## src/rtl/uart_apb_arbiter.sv

```systemverilog
// Two-requester APB arbiter in front of a single UART controller slave port.
// Round-robin on ties, optional ACCESS-phase timeout that completes with PSLVERR.
module uart_apb_arbiter #(
    parameter int ADDR_W  = 4,
    parameter int TIMEOUT = 0
) (
    input  logic              clk,
    input  logic              reset,

    input  logic [ADDR_W-1:0] m0_PADDR,
    input  logic              m0_PSEL,
    input  logic              m0_PENABLE,
    input  logic              m0_PWRITE,
    input  logic [31:0]       m0_PWDATA,
    output logic              m0_PREADY,
    output logic [31:0]       m0_PRDATA,
    output logic              m0_PSLVERR,

    input  logic [ADDR_W-1:0] m1_PADDR,
    input  logic              m1_PSEL,
    input  logic              m1_PENABLE,
    input  logic              m1_PWRITE,
    input  logic [31:0]       m1_PWDATA,
    output logic              m1_PREADY,
    output logic [31:0]       m1_PRDATA,
    output logic              m1_PSLVERR,

    output logic [ADDR_W-1:0] s_PADDR,
    output logic              s_PSEL,
    output logic              s_PENABLE,
    output logic              s_PWRITE,
    output logic [31:0]       s_PWDATA,
    input  logic              s_PREADY,
    input  logic [31:0]       s_PRDATA
);

    typedef enum logic [1:0] {
        IDLE   = 2'd0,
        SETUP  = 2'd1,
        ACCESS = 2'd2
    } state_t;

    localparam bit          TO_EN   = (TIMEOUT > 0);
    localparam logic [15:0] TO_LAST = TO_EN ? 16'(TIMEOUT - 1) : 16'd0;

    state_t      state_q, state_d;
    logic        gnt_vld_q, gnt_vld_d;
    logic        gnt_q, gnt_d;
    logic        rr_q, rr_d;
    logic [15:0] cnt_q, cnt_d;
    logic        s_psel_q, s_penable_q;

    logic [1:0]        m_psel, m_penable, m_pwrite;
    logic [1:0]        m_pready, m_pslverr;
    logic [ADDR_W-1:0] m_paddr  [2];
    logic [31:0]       m_pwdata [2];
    logic [31:0]       m_prdata [2];

    logic winner, done, err, timeout_hit, g_psel, g_penable;

    assign m_psel    = {m1_PSEL, m0_PSEL};
    assign m_penable = {m1_PENABLE, m0_PENABLE};
    assign m_pwrite  = {m1_PWRITE, m0_PWRITE};
    assign m_paddr[0]  = m0_PADDR;
    assign m_paddr[1]  = m1_PADDR;
    assign m_pwdata[0] = m0_PWDATA;
    assign m_pwdata[1] = m1_PWDATA;

    assign g_psel      = m_psel[gnt_q];
    assign g_penable   = m_penable[gnt_q];
    assign timeout_hit = TO_EN && (cnt_q == TO_LAST);

    always_comb begin
        state_d   = state_q;
        gnt_d     = gnt_q;
        rr_d      = rr_q;
        cnt_d     = 16'd0;
        winner    = 1'b0;
        done      = 1'b0;
        err       = 1'b0;
        unique case (state_q)
            IDLE: begin
                if (|m_psel) begin
                    // rr_q holds the last master granted; a tie goes to the other one
                    winner  = (&m_psel) ? ~rr_q : m_psel[1];
                    gnt_d   = winner;
                    rr_d    = winner;
                    state_d = SETUP;
                end
            end
            SETUP: begin
                state_d = g_psel ? ACCESS : IDLE;
            end
            ACCESS: begin
                cnt_d = cnt_q + 16'd1;
                if (!g_psel) begin
                    state_d = IDLE;
                end else if (s_PREADY && g_penable) begin
                    done    = 1'b1;
                    state_d = IDLE;
                end else if (timeout_hit && !s_PREADY) begin
                    done    = 1'b1;
                    err     = 1'b1;
                    state_d = IDLE;
                end
            end
            default: state_d = IDLE;
        endcase
        gnt_vld_d = (state_d != IDLE);
    end

    always_ff @(posedge clk or posedge reset) begin
        if (reset) begin
            state_q     <= IDLE;
            gnt_vld_q   <= 1'b0;
            gnt_q       <= 1'b0;
            rr_q        <= 1'b1;
            cnt_q       <= 16'd0;
            s_psel_q    <= 1'b0;
            s_penable_q <= 1'b0;
        end else begin
            state_q     <= state_d;
            gnt_vld_q   <= gnt_vld_d;
            gnt_q       <= gnt_d;
            rr_q        <= rr_d;
            cnt_q       <= cnt_d;
            s_psel_q    <= (state_d != IDLE);
            s_penable_q <= (state_d == ACCESS);
        end
    end

    assign s_PSEL    = s_psel_q;
    assign s_PENABLE = s_penable_q;
    assign s_PADDR   = gnt_vld_q ? m_paddr[gnt_q]  : '0;
    assign s_PWRITE  = gnt_vld_q ? m_pwrite[gnt_q] : 1'b0;
    assign s_PWDATA  = gnt_vld_q ? m_pwdata[gnt_q] : 32'd0;

    genvar gi;
    generate
        for (gi = 0; gi < 2; gi++) begin : g_resp
            assign m_pready[gi]  = done && (gnt_q == 1'(gi));
            assign m_pslverr[gi] = m_pready[gi] && err;
            assign m_prdata[gi]  = (m_pready[gi] && !err) ? s_PRDATA : 32'd0;
        end
    endgenerate

    assign m0_PREADY  = m_pready[0];
    assign m0_PSLVERR = m_pslverr[0];
    assign m0_PRDATA  = m_prdata[0];
    assign m1_PREADY  = m_pready[1];
    assign m1_PSLVERR = m_pslverr[1];
    assign m1_PRDATA  = m_prdata[1];

endmodule

```

## config.mk

```make
export PLATFORM = asap7
export DESIGN_NAME = uart_apb_arbiter
export DESIGN_NICKNAME = d
export VERILOG_FILES = /design/src/rtl/uart_apb_arbiter.sv
export SDC_FILE = /design/constraint.sdc
export NUM_CORES = 1
export LEC_CHECK = 0
export BUFFER_PORTS_ARGS = -buffer_cell BUFx3_ASAP7_75t_R
export CORE_MARGIN = 1
export CORE_UTILIZATION = 38
export CORNER = BC
export DETAILED_ROUTE_END_ITERATION = 16
export PLACE_DENSITY_LB_ADDON = 0.25
export SLEW_MARGIN = 20
export SYNTH_ARGS = -nofsm -noshare
export SYNTH_HDL_FRONTEND = slang
export SYNTH_SLANG_ARGS = --single-unit
```

## constraint.sdc

```tcl
# times in ps, capacitances in fF
create_clock -name clk -period 310 [get_ports clk]
set_clock_uncertainty 20 [all_clocks]
set_input_delay 15.5 -clock clk [delete_from_list [all_inputs] [get_ports clk]]
set_output_delay 15.5 -clock clk [all_outputs]
set_load 0.5 [all_outputs]
```

# [Word level (Yosys, flattened, before mapping)]
# Cells that the tools add are included.
[word_totals] elab_cells=47 mem_count=0 ram_bits=0 in_bits=113 rom_bits=0 ff_bits=6 latch_bits=0 out_inout_bits=107
[classes] div=0 reduce_logical=8 shift=0 n_mul=0 addsub=0 n_mux=26 n_eq_ne=3 n_bitwise=3 n_lt_le_gt_ge=2
[op_table] cell="32-bit two-way mux" n=6
[op_table] cell="4-bit two-way mux" n=4
[op_table] cell="1-bit two-way mux" n=11
[op_table] cell="2-bit two-way mux" n=4
[op_table] cell="2-bit one-hot mux with 3 select lines" n=1
[op_table] cell="2-bit equality test (second input constant)" n=2
[op_table] cell="2-bit AND reduction" n=2
[op_table] cell="1-bit logical AND" n=3
[op_table] cell="2-bit by 1-bit equality test with 1-bit output (second input constant)" n=1
[op_table] cell="2-bit >= comparator (second input constant)" n=1
[op_table] cell="2-bit logical NOT" n=1
[op_table] cell="1-bit by 2-bit less-than comparator with 1-bit output (second input constant)" n=1
[op_table] cell="1-bit inverter" n=2
[op_table] cell="1-bit inverter with 2-bit output" n=1
[op_table] cell="2-bit nonzero test" n=1
[op_table] cell="2-bit OR reduction" n=1

# [Logic depth before layout (Yosys ltp)]
# Gate-level depths: netlist of the first run.
[logic_depth] ltp_word=8 depth_mapped=6 mapped_depth_nobuf=4

# [Worst setup path after synthesis of the first run]
# Ideal clock, no wire load.
[synth_path] path_kind="reg2out" start="register gnt_q" end="output m1_PRDATA[11]" arrival_time_ps=155.7 path_stages_with_launch=7 path_buffers=3 setup_slack_ps=118.8 t_required_ps=274.5 path_cell_list="DFFASRHQNx1 BUFx6f INVx2 BUFx2 AND4x2 BUFx6f AND2x4"
[synth_via] elab_chain_cells=8 word_cells_on_any_way=10 cone_classes="8 x mux; 2 x reduce/logical"
[synth_rtl] item="start, declared" line="48" rtl="logic gnt_q, gnt_d;"
[synth_rtl] item="start signal, assigned" line="124" rtl="gnt_q <= gnt_d;"
[synth_rtl] item="1-bit two-way mux (implied by the code) (2 in a row)" line="70" rtl="assign g_penable = m_penable[gnt_q];"
[synth_rtl] item="1-bit logical AND" line="98" rtl="end else if (s_PREADY && g_penable) begin"
[synth_rtl] item="1-bit two-way mux" line="98"
[synth_rtl] item="1-bit two-way mux" line="96" rtl="if (!g_psel) begin"
[synth_rtl] item="1-bit two-way mux" line="81" rtl="unique case (state_q)"
[synth_rtl] item="1-bit logical AND (*)" line="141" rtl="assign m_pready[gi] = done && (gnt_q == 1'(gi));"
[synth_rtl] item="32-bit two-way mux (*)" line="143" rtl="assign m_prdata[gi] = (m_pready[gi] && !err) ? s_PRDATA : 32'd0;"
[synth_rtl] item="end, declared" line="25" rtl="output logic [31:0] m1_PRDATA,"
# Mark *: on every way between the ends. The rest lies on a longest branch, timed or not. The select of a mux whose other input is x is not followed.

# [Worst setup path in the final report of the first run]
[layout_path] start="register gnt_q" end="output m1_PRDATA[8]"
# Same word-level chain as after synthesis.

==> flow_summary.ini, run 1 <==
[status]
status = finished clean

[sta]
tns_ps = 0
slew_violations = 0
fin_crit_sh_pct = 93.1
slew_headroom_pct = 46.6
fmax_mhz = 3470
final-setup-viol-count = 0
fin_ws_ps = 21.5
whs_ps = 2.17
period_minus_slack_ps = 289
tightest_slew_ps = 171
final-hold-violation-count = 0
rsz0062_at_grt = false

[clocking]
cts.repair.resized = 0
cts.sinks = 5
cts_hold_buffers = 7
cts_setup_buffers = 0
cts.path.max_buffers = 2
tritoncts = done
cts.clk_slew.worst_paths_ps = 10
cts_root_buf = BUFx2
htree_num_levels = 1
clk_latency_ps = 27
cts_buffers = 3

[synthesis]
synth_compound_area_share_pct = 17.1
synth_seq_area_share_pct = 8.31
synth_area_leader_cell = AND2x2
avgSynthCellArea_sq_um = 0.0979
synthFlopType = DFFASRHQNx1
synthArstFlopShare_pct = 100
netlist_top_cells_area = AND2x2 (33%), AND3x1 (16%), AO21x1 (16%), AND2x4 (12%), DFFASRHQNx1 (8.3%)
synth_comb_area_leader = simple AND/OR/NAND/NOR gates
synth_commonest_cells = AND2x2 (85), AND3x1 (43), AO21x1 (41), AND2x4 (19), BUFx2 (19)
synth_seq_cells = 5
synth_warnings = 1
synth_top_area_share_pct = 32.6
synth_area_sq_um = 22.8
synth-adder-area-share_pct = 0
synthCells = 233
synth.most_common_cell = AND2x2
synthSimpleGateAreaFrac_pct = 62.9
synth_xor_area_share_pct = 0.703
synth.distinct_cells = 19

[global_route]
track_usage_pct = 11.8
grt_max_degree = 39
grt_overflow = 0
grt_pass1_vias = 2895
grt_pass1_wl_um = 1440

[setup_path]
worst-path-max-fanout = 27
crit_start = gnt_q
r2r_start = gnt_q
rr_worst_depth = 3
r2r_end = gnt_q
crit_type = reg2out
cp-endpoint = m1_PRDATA[8]
ff2ff_setup_slack_ps = 116
arrival_ps = 253
cp-start-kind = flop
required_ps = 275
crit_path_end_kind = output port

[floorplan]
die_w_um = 9.75
io_pins = 220
core_sq_um = 58.0
row_count = 28
start_util_pct = 39.3
design.die.area_sq_um = 95.0
die_h_um = 9.75

[power_and_ir_drop]
p_total_mw = 0.697
cellLeakagePower_nw = 34.2
p_per_area_nw_per_um2 = 16300
worst_ir_drop_vdd_v = 0.00505

[placement]
pre_cts_slack_ps = 53.6
port-buffer-count = 217
place_congestion = 0.566
hpwl_um = 806

[drt]
route.detailed.drc = 0
dr.pass1.iters = 3
drtIter0Drc = 74
viasPerCell = 6.06
drt-wirelength-per-cell_um = 1.89
routed-via-count = 3036
wirelength_um = 949
ant_nets = 0

[worst_hold_path]
hold_path.class = in2reg

[finish]
drive_gt1_share_pct = 77.3
nets = 559
antennaDiodeCount = 0
n_fill_cell = 361
area_growth_pct = 87.5

[run]
cap_viol_max_count = 0
[cell type report]
class | instances | area [sq um] | area share, %
inverter | 5 | 0.248 | 0.580
sequential | 5 | 1.90 | 4.43
tie | 7 | 0.306 | 0.716
clock buffer | 4 | 0.292 | 0.682
multi-input combinational | 195 | 18.4 | 43.0
tap | 56 | 1.63 | 3.82
timing repair buffer | 229 | 20.0 | 46.7
[state kept, by name, indices dropped and copies added (netlist names)]
register,flops
s_PSEL,1
rr_q,1
state_q,2
gnt_q,1
[cells in the final DEF, fill, tap and decap left out, drive strengths merged]
cell | Yosys | layout
OA211 | 1 | 1
AO21 | 42 | 42
NAND3 | 1 | 1
TIEHI | 1 | 5
INV | 5 | 5
XOR2 | 1 | 1
AND4 | 1 | 1
NOR2 | 1 | 1
BUF | 26 | 233
AND3 | 43 | 43
DFFASRHQN | 5 | 5
TIELO | 1 | 2
OA21 | 1 | 1
AND2 | 104 | 104
[worst max-delay path, stage by stage (launching register included)]
cell         delay, ps
DFFASRHQNx1         52
BUFx3               27
AND2x2              17
AO21x2              15
AND3x1              46
BUFx6f              30
AND3x1              20
BUFx3               12
[how the worst min path moves through the flow]
stage               cells after the start    endpoint  slack (ps)      from
floorplan                               1        rr_q          -7     reset
global placement                        2       gnt_q           3     reset
detailed placement                      2       gnt_q           3     reset
finish                                  4  state_q[1]           2  s_PREADY
CTS                                     4  state_q[1]           2  s_PREADY
global route                            4  state_q[1]           2  s_PREADY
[routing by layer]
metal | global-route usage (%) | wire length [um]
M2 | 21.2 | 287
M3 | 21.6 | 406
M4 | 7.59 | 144
M5 | 7.74 | 111
M6 | 0 | 0
M7 | 0 | 0
[per-stage QoR]
| stage | util, % | instance area [sq um] | instances |
|---|---|---|---|
| 2_1_floorplan | - | 23.0 | 238 |
| 3_3_place_gp | 72.4 | 42.0 | 490 |
| 3_5_place_dp | 72.4 | 42.0 | 490 |
| 4_1_cts | 73.8 | 42.8 | 501 |
| 5_1_grt | 73.8 | 42.8 | 501 |
| 6_report | 73.8 | 42.8 | 501 |
[cell families after synthesis]
logic type	count (synthesis)
flip-flops	5
AO/OA/AOI/OAI	44
buffers and inverters	31
AND/OR/NAND/NOR	150
other	2
XOR/XNOR	1
[where the power goes]
part / switching, mW / internal (mW) / leakage, nW
sequential: 0.0166 / 0.0430 / 0.577
clock: 0.0112 / 0.0169 / 0.174
combinational: 0.236 / 0.373 / 33.4
Note: power is estimated with default switching activity, not from simulation.
==> run 2: changes to the inputs <==
--- a/config.mk
+++ b/config.mk
@@ -5,9 +5,10 @@
 export SDC_FILE = /design/constraint.sdc
 export NUM_CORES = 1
 export LEC_CHECK = 0
+export ABC_AREA = 1
 export BUFFER_PORTS_ARGS = -buffer_cell BUFx3_ASAP7_75t_R
 export CORE_MARGIN = 1
-export CORE_UTILIZATION = 38
+export CORE_UTILIZATION = 40
 export CORNER = BC
 export DETAILED_ROUTE_END_ITERATION = 16
 export PLACE_DENSITY_LB_ADDON = 0.25
==> run 2 against run 1 <==
- combinational power up 4.8%
- routed wire length down 3.1%
- largest cell class unchanged
- critical path depth unchanged
- via count down 5.5%
- highest routed layer unchanged
- non-clock buffer count up 4
==> flow_summary.ini, run 2 <==
[sta]
rsz0062_at_grt = false
slew_violations = 0
tightest_slew_ps = 80.4
fin_crit_sh_pct = 92.0
period_minus_slack_ps = 285
final-setup-viol-count = 0
slew_headroom_pct = 74.9
tns_ps = 0
final-hold-violation-count = 0
fin_ws_ps = 24.7
fmax_mhz = 3510

[placement]
place_congestion = 0.579
hpwl_um = 817
placed_cells = 497
pre_cts_slack_ps = 26.2
port-buffer-count = 217

[setup_path]
r2r_start = gnt_q
arrival_ps = 250
r2r_end = s_PSEL
crit_start = gnt_q
cp_slowest_cell = DFFASRHQNx1
ff2ff_setup_slack_ps = 125
slowest_delay_ps = 60
cp_cell_sequence = INVx8 -> NAND2x2 -> AOI21x1 -> NAND3x2 -> BUFx6f -> NOR2x2 -> BUFx3
rr_worst_depth = 5
worst-path-max-fanout = 40
cp-start-kind = flop
required_ps = 275
crit_type = reg2out
crit_path_end_kind = output port

[synthesis]
synthCells = 229
synth_area_leader_cell = OA21x2
synth_seq_area_share_pct = 7.48
synth_area_sq_um = 25.4
avgSynthCellArea_sq_um = 0.111
synth_warnings = 1
synthArstFlopShare_pct = 100
synth.distinct_cells = 17
synth_top_area_share_pct = 29.8
synth.most_common_cell = OA21x2
netlist_top_cells_area = OA21x2 (30%), NOR2x2 (29%), DFFASRHQNx1 (7.5%), BUFx12f (7.2%), INVx1 (7.1%)
synth_commonest_cells = OA21x2 (74), NOR2x2 (50), INVx1 (41), NOR2x1 (17), BUFx2 (14)
synth_seq_cells = 5
synthFlopType = DFFASRHQNx1

[global_route]
grt_pass1_wl_um = 1420
grt_pass1_vias = 2915
grt_overflow = 0
track_usage_pct = 11.2
grt_max_degree = 41

[floorplan]
design.die.area_sq_um = 99.2
io_pins = 220
core_sq_um = 61.7
die_h_um = 9.96
start_util_pct = 41.1
row_count = 29
die_w_um = 9.96

[power_and_ir_drop]
pwr-share-seq_pct = 8.1
switchingPower_mw = 0.276
combPwrFrac_pct = 88.0
switching_share_pct = 38.0
p_int_mw = 0.449
cellLeakagePower_nw = 30.1
p_total_mw = 0.725
worst_ir_drop_vdd_v = 0.00502
clkPwrFrac_pct = 3.9
p_per_area_nw_per_um2 = 16000

[clocking]
cts.path.max_buffers = 2
clk_latency_ps = 27
tritoncts = done
cts_root_buf = BUFx2
htree_num_levels = 1
cts.sinks = 5
cts_buffers = 3
cts.repair.resized = 0
cts.clk_slew.worst_paths_ps = 10

[finish]
drive_gt1_share_pct = 81.8
nets = 564
regMostFlops = state_q
fin_cells = 508
mostFrequentLayoutCells = BUFx3 (221), OA21x2 (74), NOR2x2 (50), INVx1 (41), NOR2x1 (17)
antennaDiodeCount = 0
mostFrequentLayoutCell = BUFx3
utilization_pct = 73.5
area_growth_pct = 78.8
n_fill_cell = 348
largest_register_ffs = 2
multi_input_area_sq_um = 18.5
regArea_sq_um = 1.90

[drt]
dr.pass1.iters = 4
drtIter0Drc = 52
ant_nets = 0
wirelength_um = 920
drt-wirelength-per-cell_um = 1.81
viasPerCell = 5.65
routed-via-count = 2870
route.detailed.drc = 0

[status]
status = finished clean

[run]
cap_viol_max_count = 0

[worst_hold_path]
hold_path.class = in2async
## run 2: per-layer routing
layer	GRT usage, %	wire length (um)
M4	5.26	120
M2	19.7	260
M3	21.7	400
M5	8.31	138
M7	0	0
M6	0	0
## run 2: power groups by stage
stage	clock (mW)	sequential [mW]	combinational [mW]
after floorplan	0	0.0545	0.434
after detailed placement	0	0.0654	0.623
after CTS	0.0283	0.0588	0.640
after global placement	0	0.0648	0.620
after global routing	0.0293	0.0595	0.663
final	0.0282	0.0587	0.638
## run 2: cell families after synthesis
group | after synthesis | synth area share [%]
AOI/OAI and AO/OA | 82 | 33.4
DFF | 5 | 7.48
buffers and inverters | 65 | 19.4
and+or+nand+nor | 75 | 39.4
other | 2 | 0.345
## run 2: area by class of cell
| type | instances | area share [%] |
|---|---|---|
| repair buffers | 233 | 45.5 |
| multi-input cells | 157 | 40.7 |
| inverters | 44 | 4.53 |
| flip-flops and latches | 5 | 4.18 |
| well taps | 58 | 3.73 |
| tie cells | 7 | 0.675 |
| clock buffers | 4 | 0.643 |
## run 2: what timing repair did
action	CTS	global route
endpoints found under the hold margin	9	0
endpoints found under the setup margin	25	0
setup buffers	1	0
hold buffers	6	0
## run 2: how the worst max path moves through the flow
stage	slack, ps	endpoint	cells past startpoint
after floorplan	114	m0_PRDATA[10]	7
final	25	m0_PRDATA[11]	7
after global placement	29	m0_PRDATA[5]	7
after detailed placement	26	m0_PRDATA[18]	7
after global routing	14	m0_PRDATA[5]	7
after CTS	23	m0_PRDATA[18]	7
## run 2: critical path: cells and delay by family, from the launching register on
family	cells	cell delay, ps
and+or+nand+nor	3	68
buffers and inverters	3	66
DFF	1	60
AOI/OAI and AO/OA	1	21
## run 2: metrics by stage
step / cell area, sq um / hold slack, ps
after detailed placement: 44.5 / 3.48
after global placement: 44.5 / 3.53
after global routing: 45.3 / 3.40
final: 45.3 / 3.50
after floorplan: 25.6 / -7.45
after CTS: 45.3 / 2.39
